<file path="src/rtl/gray_pkg.sv">
// Shared constants and helpers for the Gray-code counter family.
package gray_pkg;

  localparam int unsigned MAX_WIDTH = 32;

  localparam logic [MAX_WIDTH-1:0] ALL_ONES = '1;
  localparam logic [MAX_WIDTH-1:0] ZERO     = '0;

  localparam logic DIR_UP = 1'b1;
  localparam logic DIR_DN = 1'b0;

  // Binary to reflected Gray; callers truncate to their own width.
  function automatic logic [MAX_WIDTH-1:0] bin2gray(input logic [MAX_WIDTH-1:0] b);
    return b ^ (b >> 1);
  endfunction

endpackage

</file>
<file path="src/rtl/gray_to_binary.sv">
// Combinational Gray to binary decoder: each binary bit is the XOR of all Gray bits at or above it.
module gray_to_binary #(
  parameter int unsigned WIDTH = 4
) (
  input  logic [WIDTH-1:0] gray,
  output logic [WIDTH-1:0] bin
);

  logic run;

  always_comb begin
    bin = '0;
    run = 1'b0;
    for (int i = int'(WIDTH) - 1; i >= 0; i--) begin
      run    = run ^ gray[i];
      bin[i] = run;
    end
  end

endmodule

</file>
<file path="src/rtl/gray_counter.sv">
// Up/down Gray-code counter with parallel binary load and wrap or saturate at the limits.
module gray_counter
  import gray_pkg::*;
#(
  parameter int unsigned WIDTH = 4,
  parameter bit          WRAP  = 1'b1
) (
  input  logic             clk,
  input  logic             rst,
  input  logic             en,
  input  logic             up_dn,
  input  logic             load,
  input  logic [WIDTH-1:0] load_bin,
  output logic [WIDTH-1:0] gray_out,
  output logic [WIDTH-1:0] bin_out,
  output logic             tc
);

  localparam logic [WIDTH-1:0] LIM_HI = WIDTH'(ALL_ONES);
  localparam logic [WIDTH-1:0] LIM_LO = WIDTH'(ZERO);

  logic [WIDTH-1:0] bin_step;
  logic [WIDTH-1:0] gray_step;
  logic [WIDTH-1:0] gray_load;
  logic [WIDTH-1:0] gray_nxt;
  logic             at_limit;
  logic             tc_nxt;

  // Single decoder feeds both the binary view and the step arithmetic.
  gray_to_binary #(.WIDTH(WIDTH)) u_g2b (
    .gray (gray_out),
    .bin  (bin_out)
  );

  always_comb begin
    at_limit  = (up_dn == DIR_UP) ? (bin_out == LIM_HI) : (bin_out == LIM_LO);
    bin_step  = (up_dn == DIR_UP) ? (bin_out + WIDTH'(1)) : (bin_out - WIDTH'(1));
    gray_step = WIDTH'(bin2gray(MAX_WIDTH'(bin_step)));
    gray_load = WIDTH'(bin2gray(MAX_WIDTH'(load_bin)));
  end

  // Next state for load > count > hold; limit steps wrap or hold by WRAP.
  always_comb begin
    gray_nxt = gray_out;
    tc_nxt   = 1'b0;
    if (load) begin
      gray_nxt = gray_load;
    end else if (en) begin
      if (at_limit) begin
        tc_nxt = 1'b1;
        if (WRAP) begin
          gray_nxt = gray_step;
        end
      end else begin
        gray_nxt = gray_step;
      end
    end
  end

  always_ff @(posedge clk) begin
    if (rst) begin
      gray_out <= '0;
      tc       <= 1'b0;
    end else begin
      gray_out <= gray_nxt;
      tc       <= tc_nxt;
    end
  end

endmodule

</file>
<file path="config.mk">
export PLATFORM = asap7
export DESIGN_NAME = gray_counter
export DESIGN_NICKNAME = d
export VERILOG_FILES = /design/src/rtl/gray_pkg.sv /design/src/rtl/gray_to_binary.sv /design/src/rtl/gray_counter.sv
export SDC_FILE = /design/constraint.sdc
export NUM_CORES = 1
export LEC_CHECK = 0
export BUFFER_PORTS_ARGS = -buffer_cell BUFx2_ASAP7_75t_R
export CORE_MARGIN = 1.2
export CORE_UTILIZATION = 35
export CORNER = TC
export DETAILED_ROUTE_END_ITERATION = 8
export PLACE_DENSITY = 0.61
export SLEW_MARGIN = 20
export SYNTH_ARGS = -nofsm -noshare
export SYNTH_HDL_FRONTEND = slang
export SYNTH_SLANG_ARGS = --single-unit
export TNS_END_PERCENT = 1
</file>
<file path="constraint.sdc">
# times in ps, capacitances in fF
create_clock -name clk -period 270 [get_ports clk]
set_clock_uncertainty 5 [all_clocks]
set_input_delay 27 -clock clk [delete_from_list [all_inputs] [get_ports clk]]
set_output_delay 27 -clock clk [all_outputs]
set_load 10 [all_outputs]
</file>
==> results of run 1 <==
state kept, by name, indices dropped and copies added (netlist names):
register	flops
gray_out	4
tc	1
cell families after synthesis:
logic type | Yosys count | share of synthesized area (%)
compound gates | 8 | 17.2
xor+xnor | 10 | 29.0
buf+inv | 10 | 8.74
flops | 5 | 25.7
simple gates | 12 | 19.3
per-stage QoR:
stage,util (%),instances
finish,55.1,95
global route,55.1,95
CTS,54.1,94
detailed placement,51.5,89
global placement,51.5,89
floorplan,-,45
path summary, 6_finish.rpt:
check | cells past startpoint | end | slack [ps] | start
worst max-delay path | 4 | bin_out[0] | 9 | gray_out[2]
worst min-delay path | 2 | gray_out[1] | 0.9 | rst
worst min register to register | 2 | gray_out[0] | 78 | gray_out[0]
worst max register to register | 5 | gray_out[1] | 71 | gray_out[2]
cells in the mapped netlist (all sizes together):
library cell	instances	area, um2
AND2	1	0.0875
AND3	2	0.175
AND4	1	0.102
AND5	1	0.117
AO21	3	0.262
AO221	2	0.306
AOI21	1	0.117
AOI211	1	0.175
BUF	2	0.146
DFFHQN	5	1.46
INV	8	0.350
NAND2	3	0.262
NOR2	2	0.175
OA211	1	0.117
OR2	1	0.0875
OR3	1	0.0875
XNOR2	6	0.991
XOR2	4	0.656
power by group through the flow:
stage                     clock network (mW)  registers [mW]  logic (mW)
final                                 0.0241          0.0260      0.0617
after global routing                  0.0257          0.0262      0.0639
after CTS                             0.0241          0.0260      0.0591
after detailed placement                   0          0.0267      0.0573
after global placement                     0          0.0267      0.0575
after floorplan                            0          0.0269      0.0473
metal layers:
metal	GRT usage, %	share of wire, %
M4	3.43	14
M2	6.43	34
M7	0	0
M6	0	0
M3	6.33	41
M5	2.80	8.8
what timing repair did:
action,in CTS,in global routing
hold endpoints to repair,0,0
endpoints found under the setup margin,1,1
setup buffers,1,1
resized for setup,1,2
gates cloned,0,0
pin swaps,0,1
area by class of cell:
type / instances / area (um2)
repair buffers: 20 / 1.57
multi-input cells: 30 / 3.72
well taps: 28 / 0.816
fillers: 95 / 6.69
flip-flops and latches: 5 / 1.46
inverters: 8 / 0.350
clock buffers: 4 / 0.292
==> flow_metrics.tcl, run 1 <==
set metrics [dict create \
    fin_ws_ps 9.14 \
    syn-cell-area_um2 5.67 \
    wl_m3_um 47 \
    syn_avg_cell_area_um2 0.126 \
    drcViolationCount 0 \
    hold_violations 0 \
    fin_setup_tns_ps 0 \
    grt_max_degree 8 \
    start_util_pct 38.1 \
    m2Wirelength_um 39 \
    p_switching_mw 0.0482 \
    cts.path.max_buffers 2 \
    drtIter0Drc 7 \
    drt_wl_total_um 114 \
    vias 455 \
    grt_first_pass_wirelength_um 185 \
    fin_crit_ps 261 \
    clock.fmax_mhz 3830 \
    fp.dieW_um 6.43 \
    path_clk_slew_ps 13 \
    place_area_um2 7.67 \
    totalPowerFinal_mw 0.112 \
    yosysWarningCount 1 \
    power.share.clock_pct 21.5 \
    final.period_utilization_pct 96.6 \
    rsz0062_at_grt "false" \
    cp_data_required_time_ps 238 \
    grt_pass1_vias 455 \
    design_area_um2 8.21 \
    maxSlewViolCount 0 \
    p_comb_share_pct 55.2 \
    ir_drop_mv 2.54 \
    io-pin-count 18 \
    nets 77 \
    place_hpwl_um 93.3 \
    cap_violations 0 \
    track_usage_pct 3.78 \
    sequentialPowerShare_pct 23.3 \
    path_delay_family "XOR/XNOR gates" \
    cts_root_buffer "BUFx2" \
    critPathSlowestCell "DFFHQNx1" \
    p_leak_nw 6.08 \
    hold_buffers 0 \
    wl_m4_um 16 \
    drt_first_pass_iters 2 \
    power.density_nw_per_um2 13600 \
    syn2layout_area_growth_pct 44.7 \
    cts.htree.levels 1 \
    cp_data_arrival_time_ps 229 \
    core_um2 14.9 \
    clk_latency_ps 36 \
    dieArea_um2 41.3 \
    worstMarginPinSlew_ps 51.2 \
    gr-total-overflow 0 \
    setup_violations 0 \
    crit_type "flop to output port" \
    cp_cell_sequence "XOR2x2 -> XNOR2x1 -> XNOR2x2 -> BUFx6f" \
    cpPeakStageDelay_ps 54 \
    relSlewSlack_pct 84.0 \
    wire_per_inst_um 1.20 \
    cts_tree "done" \
    rows 14 \
    cts_sinks 5 \
    layout_commonest_cell "BUFx2" \
    diodes 0 \
    die_h_um 6.43 \
    netlist_instances 45 \
    status "completed" \
    yosys_register_bits 5 \
    drive_above_1_share_pct 52.2 \
    seq_area_frac_synth_pct 25.7 \
    sw_frac_of_total_pct 43.1 \
    drtAntennaViolNets 0 \
    intPower_mw 0.0636 \
    final_cell_mix "BUFx2, INVx1, DFFHQNx1, XNOR2x2" \
    synth_fp_nets 54 \
    cp-end-kind "output port" \
    place_ws_ps 28.3 \
    routed_via_density 4.79 \
    ys_types 21 \
    place_congestion 0.475 \
    hold_class "input port to flop" \
    hold_ws_ps 0.920 \
    worstSetupStartpointType "flop" \
    port_buffers 17 \
    numCtsBuffers 3 \
    critical_path_buf_inv_count 1 \
    cp_max_fo 3 \
]
Note: power is estimated with default switching activity, not from simulation.
==> inputs of run 2 (changes only) <==
--- a/config.mk
+++ b/config.mk
@@ -5,12 +5,13 @@
 export SDC_FILE = /design/constraint.sdc
 export NUM_CORES = 1
 export LEC_CHECK = 0
+export ABC_AREA = 1
 export BUFFER_PORTS_ARGS = -buffer_cell BUFx2_ASAP7_75t_R
 export CORE_MARGIN = 1.2
 export CORE_UTILIZATION = 35
 export CORNER = TC
 export DETAILED_ROUTE_END_ITERATION = 8
-export PLACE_DENSITY = 0.61
+export PLACE_DENSITY = 0.59
 export SLEW_MARGIN = 20
 export SYNTH_ARGS = -nofsm -noshare
 export SYNTH_HDL_FRONTEND = slang
==> run 2 against run 1 <==
Net effect: final area grew 8.9%; first-iteration DRC count fell by 71%; core utilization down 3.4 points; synthesized cell count grew 20%; global-route usage rose by 0.30 points; wire length rose by 8.8%; critical path type unchanged; largest power group unchanged.
==> flow_metrics.tcl, run 2 <==
set metrics [dict create \
    status "completed" \
    track_usage_pct 4.08 \
    netlist_instances 54 \
    reg.largest.list "gray_out: 4 flops, tc: 1 flops" \
    fin_cells 104 \
    synth_fp_nets 63 \
    start_util_pct 38.0 \
    cp-end-kind "output port" \
    rsz0062_at_grt "false" \
    netlist_top_cells_count "INVx1, XOR2x2, AOI21x1, DFFHQNx1, AO21x1" \
    totalPowerFinal_mw 0.123 \
    grt_first_pass_wirelength_um 214 \
    cts_root_buffer "BUFx2" \
    hold_ws_ps 0.801 \
    r2r_end "gray_out[2]" \
    drtIter0Drc 2 \
    cts.htree.levels 1 \
    yosysTopAreaCellShare_pct 22.2 \
    vias 496 \
    highest_layer "M5" \
    multiInputGateArea_um2 4.42 \
    ff_latch_area_um2 1.46 \
    cts.path.max_buffers 2 \
    synth_top_cells_by_area "DFFHQNx1, XOR2x2, AOI21x1" \
    final.period_utilization_pct 97.0 \
    wl_m4_um 16 \
    grt_max_degree 9 \
    worstSetupStartpointType "flop" \
    r2r_slack_ps 43 \
    cap_violations 0 \
    p_comb_share_pct 58.1 \
    intPower_mw 0.0674 \
    diodes 0 \
    cts_tree "done" \
    crit_start "gray_out[3]" \
    reg2reg_depth 8 \
    drt_wl_total_um 124 \
    worstMarginPinSlew_ps 68.8 \
    hold_violations 0 \
    wl_m3_um 48 \
    place_inst 98 \
    layout_commonest_cell "BUFx2" \
    synth_top_cell_by_area "DFFHQNx1" \
    hold_class "input port to flop" \
    crit_type "flop to output port" \
    synth-main-ff-cell "DFFHQNx1" \
    worstHoldPathCells 2 \
    fin_crit_ps 262 \
    io-pin-count 18 \
    power.density_nw_per_um2 13800 \
    ys_types 19 \
    syn-cell-area_um2 6.56 \
    finish.utilization_pct 51.7 \
    clock.fmax_mhz 3820 \
    core_um2 17.3 \
    timing.rr.start "gray_out[3]" \
    hold_buffers 0 \
    ir_drop_mv 3.93 \
    wire_per_inst_um 1.19 \
    cp_data_required_time_ps 238 \
    nets 84 \
    fillerInstances 111 \
    numCtsBuffers 3 \
    fp.dieW_um 6.73 \
    sw_frac_of_total_pct 45.2 \
    clk_latency_ps 36 \
    grt_pass1_vias 521 \
    drive_above_1_share_pct 48.6 \
    drcViolationCount 0 \
    place_congestion 0.450 \
    place_hpwl_um 106 \
    routed_via_density 4.77 \
    final_cell_mix "BUFx2, INVx1, XOR2x2, AOI21x1, DFFHQNx1" \
    maxSlewViolCount 0 \
    port_buffers 17 \
    seq_area_frac_synth_pct 22.2 \
    p_switching_mw 0.0557 \
    m2Wirelength_um 52 \
    dieArea_um2 45.3 \
    drt_first_pass_iters 2 \
    sequentialPowerShare_pct 22.3 \
    largest_reg_flops 4 \
    synthArstFlopShare_pct 0 \
    p_leak_nw 6.74 \
    cts_sinks 5 \
    min_to "gray_out[2]" \
    cp_data_arrival_time_ps 230 \
    drtAntennaViolNets 0 \
    syn2layout_area_growth_pct 36.2 \
    yosys_register_bits 5 \
    gr-total-overflow 0 \
    yosysWarningCount 1 \
    syn_avg_cell_area_um2 0.122 \
    min-delay-start "rst" \
    top_register "gray_out" \
    die_h_um 6.73 \
    rows 15 \
    power.share.clock_pct 19.5 \
    setup_violations 0 \
    relSlewSlack_pct 78.5 \
    path_clk_slew_ps 12 \
    cp_max_fo 5 \
]
-- run 2: cell count changes in the layout (fill, tap and decap cells not counted), moves of 2 or more --
cell	previous run	this run
AOI21x1	1	6
OAI21x1	0	3
XNOR2x1	2	0
XNOR2x2	4	1
XOR2x2	3	8
-- run 2: area by class of cell --
cell class	instances	share of cell area, %
timing repair buffer	20	17.3
tap	30	9.79
multi-input combinational	37	49.4
inverter	8	3.92
clock buffer	4	3.26
sequential	5	16.3
-- run 2: power groups by stage --
stage	sequential, mW	clock, mW	combinational [mW]
finish	0.0275	0.0240	0.0716
global route	0.0277	0.0256	0.0745
CTS	0.0275	0.0242	0.0709
detailed placement	0.0284	0	0.0687
global placement	0.0283	0	0.0686
floorplan	0.0273	0	0.0628
-- run 2: what timing repair did --
item | in CTS | in global routing
endpoints found under the setup margin | 1 | 1
gates resized for setup | 1 | 1
endpoints found under the hold margin | 0 | 0
setup buffers | 1 | 1
-- run 2: routing by layer --
layer  up-vias  track usage (%)
M7           -                0
M6           0                0
M5           0             3.29
M4           9             2.13
M3          25             6.46
M2         247             8.54
M1         215                -
-- run 2: worst max-delay path by stage --
stage	to	slack [ps]	cells after the start
4_1_cts	bin_out[0]	4	4
2_1_floorplan	bin_out[0]	-10	4
3_5_place_dp	bin_out[0]	28	4
3_3_place_gp	bin_out[0]	31	4
5_1_grt	bin_out[0]	1	4
6_report	bin_out[0]	8	4
-- run 2: cells by family after synthesis --
group,synth area share [%]
and+or+nand+nor,17.3
xor gates and xnor gates,22.0
AOI/OAI and AO/OA,28.0
buffers and inverters,10.4
DFF,22.2
-- run 2: critical path, stage by stage, from the launching register on --
cell,delay [ps]
DFFHQNx1,55
XOR2x2,40
XOR2x2,34
XOR2x2,37
BUFx4f,26
-- run 2: metrics by stage --
stage | TNS [ps] | cell area (um2) | worst slack [ps]
after floorplan | -16.7 | 6.63 | -10.5
after global placement | 0 | 8.43 | 30.6
after detailed placement | 0 | 8.43 | 28.2
after CTS | 0 | 8.82 | 3.87
after global routing | 0 | 8.94 | 1.28
final | 0 | 8.94 | 8.21
==> inputs of run 3 (changes only) <==
--- a/config.mk
+++ b/config.mk
@@ -11,9 +11,11 @@
 export CORE_UTILIZATION = 35
 export CORNER = TC
 export DETAILED_ROUTE_END_ITERATION = 8
-export PLACE_DENSITY = 0.59
+export PLACE_DENSITY = 0.58
 export SLEW_MARGIN = 20
 export SYNTH_ARGS = -nofsm -noshare
 export SYNTH_HDL_FRONTEND = slang
+export SYNTH_HIERARCHICAL = 1
+export SYNTH_MINIMUM_KEEP_SIZE = 0
 export SYNTH_SLANG_ARGS = --single-unit
 export TNS_END_PERCENT = 1
==> run 3 against run 2 <==
Net effect: the flow now finishes with violations (setup timing); maximum frequency decreased by 13%; clock-buffer cell count unchanged; sequential share of layout area down 4.5 points; hold slack gained 12 ps; cell count up 33%; global-route usage about the same; flip-flop and latch count did not move; final area grew 38%; combinational power grew 120%; wire length increased by 23%; first-iteration DRC count grew to 6.5 times the previous value; via count increased by 36%; critical endpoint is now gray_out[1]; largest cell class unchanged; highest routed layer unchanged.
==> flow_metrics.tcl, run 3 <==
set metrics [dict create \
    status "finished with violations" \
    violations "setup timing" \
    fp.dieW_um 7.18 \
    maxSlewViolCount 0 \
    drtIter0Drc 13 \
    fin_setup_tns_ps -128 \
    drt_wl_total_um 152 \
    rows 17 \
    rsz0062_at_grt "true" \
    final.period_utilization_pct 112 \
    gr-total-overflow 0 \
    timing.rr.start "gray_out[2]" \
    cts.path.max_buffers 2 \
    fin_crit_ps 301 \
    grt_first_pass_wirelength_um 265 \
    cts_root_buffer "BUFx2" \
    synth_fp_nets 81 \
    diodes 0 \
    synthArstFlopShare_pct 0 \
    totalPowerFinal_mw 0.206 \
    seq_area_frac_synth_pct 18.2 \
    netlist_instances 71 \
    nets 115 \
    setup_violations 7 \
    path_clk_slew_ps 13 \
    cp_max_fo 4 \
    crit_type "flop to flop" \
    synth-main-ff-cell "DFFHQNx1" \
    r2r_end "gray_out[1]" \
    hold_violations 0 \
    worstSetupStartpointType "flop" \
    drtAntennaViolNets 0 \
    cp_cell_sequence "INVx3 -> XOR2x2 -> NAND2x2 -> AOI21x1 -> NOR2x2 -> INVx3 -> FAx1 -> XOR2x2 -> AND2x4 -> OA21x2" \
    track_usage_pct 4.04 \
    yosys_register_bits 5 \
    port_buffers 17 \
    syn2layout_area_growth_pct 54.1 \
    start_util_pct 37.1 \
    cts_sinks 5 \
    largest_reg_flops 4 \
    reg.largest.list "gray_out: 4 flops, tc: 1 flops" \
    netlist_top_cells_count "INVx1, AOI21x1, DFFHQNx1, OAI21x1" \
    hold_class "input port to flop" \
    numCtsBuffers 3 \
    cts.htree.levels 1 \
    worstHoldPathCells 3 \
    synth.most_common_cell "INVx1" \
    cts_tree "done" \
    yosysTopAreaCellShare_pct 18.2 \
    fin_ws_ps -31.4 \
    place_congestion 0.477 \
    drcViolationCount 0 \
    cp_data_required_time_ps 290 \
    worstMarginPinSlew_ps 52.3 \
    clock.fmax_mhz 3320 \
    dieArea_um2 51.6 \
    power.density_nw_per_um2 16700 \
    cap_violations 0 \
    min-delay-start "rst" \
    p_leak_nw 9.99 \
    core_um2 21.6 \
    final_cell_mix "BUFx2, INVx1, BUFx3, AOI21x1" \
    syn-cell-area_um2 8.00 \
    r2r_slack_ps -31 \
    ir_drop_mv 5.44 \
    io-pin-count 18 \
    grt_pass1_vias 680 \
    top_register "gray_out" \
    cp-end-kind "flop" \
    synth_top_cells_by_area "DFFHQNx1, INVx1, AOI21x1" \
    clk_latency_ps 36 \
    yosysWarningCount 33 \
    grt_max_degree 8 \
    die_h_um 7.18 \
    fillerInstances 132 \
    routed_via_density 4.89 \
    ys_types 25 \
    critPathSlowestCell "DFFHQNx1" \
    syn_avg_cell_area_um2 0.113 \
    drive_above_1_share_pct 56.7 \
    cpPeakStageDelay_ps 60 \
    reg2reg_depth 10 \
    finish.utilization_pct 57.2 \
    place_hpwl_um 136 \
    cp_data_arrival_time_ps 321 \
    relSlewSlack_pct 83.7 \
    synth_top_cell_by_area "DFFHQNx1" \
    drt_first_pass_iters 4 \
    wire_per_inst_um 1.10 \
    vias 675 \
    min_to "gray_out[0]" \
    layout_commonest_cell "BUFx2" \
    hold_ws_ps 12.8 \
]
==> run 3: per-stage QoR <==
stage | std cells | cell area [um2] | worst slack [ps]
final | 138 | 12.3 | -31.4
after detailed placement | 131 | 11.3 | -39.4
after CTS | 138 | 12.2 | -32.6
after floorplan | 71 | 8.24 | -108
after global routing | 138 | 12.3 | -40.0
after global placement | 131 | 11.3 | -36.4
==> run 3: area by class of cell <==
cell class | instances | area [um2] | share of cell area [%]
repair buffers | 31 | 2.77 | 22.5
well taps | 34 | 0.991 | 8.04
inverters | 18 | 0.889 | 7.21
flip-flops and latches | 5 | 1.46 | 11.8
multi-input cells | 46 | 5.93 | 48.1
clock buffers | 4 | 0.292 | 2.36
==> run 3: where the power goes <==
| part | leakage [nW] | total (mW) | switching [mW] | internal, mW |
|---|---|---|---|---|
| Clock | 0.273 | 0.0246 | 0.00974 | 0.0148 |
| Combinational | 8.59 | 0.154 | 0.0855 | 0.0688 |
| Sequential | 1.13 | 0.0271 | 0.00143 | 0.0257 |
| Total | 9.99 | 0.206 | 0.0967 | 0.109 |
==> run 3: cell families (layout without fill, tap and decap cells) <==
| family | Yosys count | after routing | share of synthesized area, % |
|---|---|---|---|
| xor+xnor | 7 | 7 | 14.2 |
| flops | 5 | 5 | 18.2 |
| simple gates | 17 | 17 | 23.0 |
| fa+ha+maj | 1 | 1 | 2.55 |
| compound gates | 21 | 21 | 30.4 |
| buf+inv | 20 | 53 | 11.7 |
==> run 3: per-layer routing <==
metal	vias to the layer above	wire length, um	global-route usage [%]
M5	0	6	1.35
M6	0	0	0
M1	285	-	-
M3	22	75	8.15
M4	13	10	2.29
M7	-	0	0
M2	355	59	7.93
==> run 3: worst max-delay path: cells and delay by family (launching register included) <==
kind | cells | cell delay, ps
buf+inv | 2 | 25
compound gates | 2 | 38
simple gates | 3 | 53
fa+ha+maj | 1 | 18
xor+xnor | 2 | 89
flops | 1 | 60
==> run 3: what timing repair did <==
| action | in CTS | in global routing |
|---|---|---|
| hold buffers | 1 | 0 |
| setup buffers | 2 | 0 |
| resized for setup | 3 | 6 |
| pin swaps | 12 | 8 |
| endpoints found under the setup margin | 6 | 7 |
| endpoints found under the hold margin | 1 | 0 |
==> run 3: how the worst max path moves through the flow <==
stage                start     endpoint  slack (ps)  cells after the start
2_1_floorplan  gray_out[2]  gray_out[1]        -108                     10
6_report       gray_out[2]  gray_out[1]         -31                     10
3_3_place_gp   gray_out[2]  gray_out[2]         -36                     11
3_5_place_dp   gray_out[2]  gray_out[2]         -39                     11
4_1_cts        gray_out[2]  gray_out[2]         -33                     11
5_1_grt        gray_out[2]  gray_out[2]         -40                     11
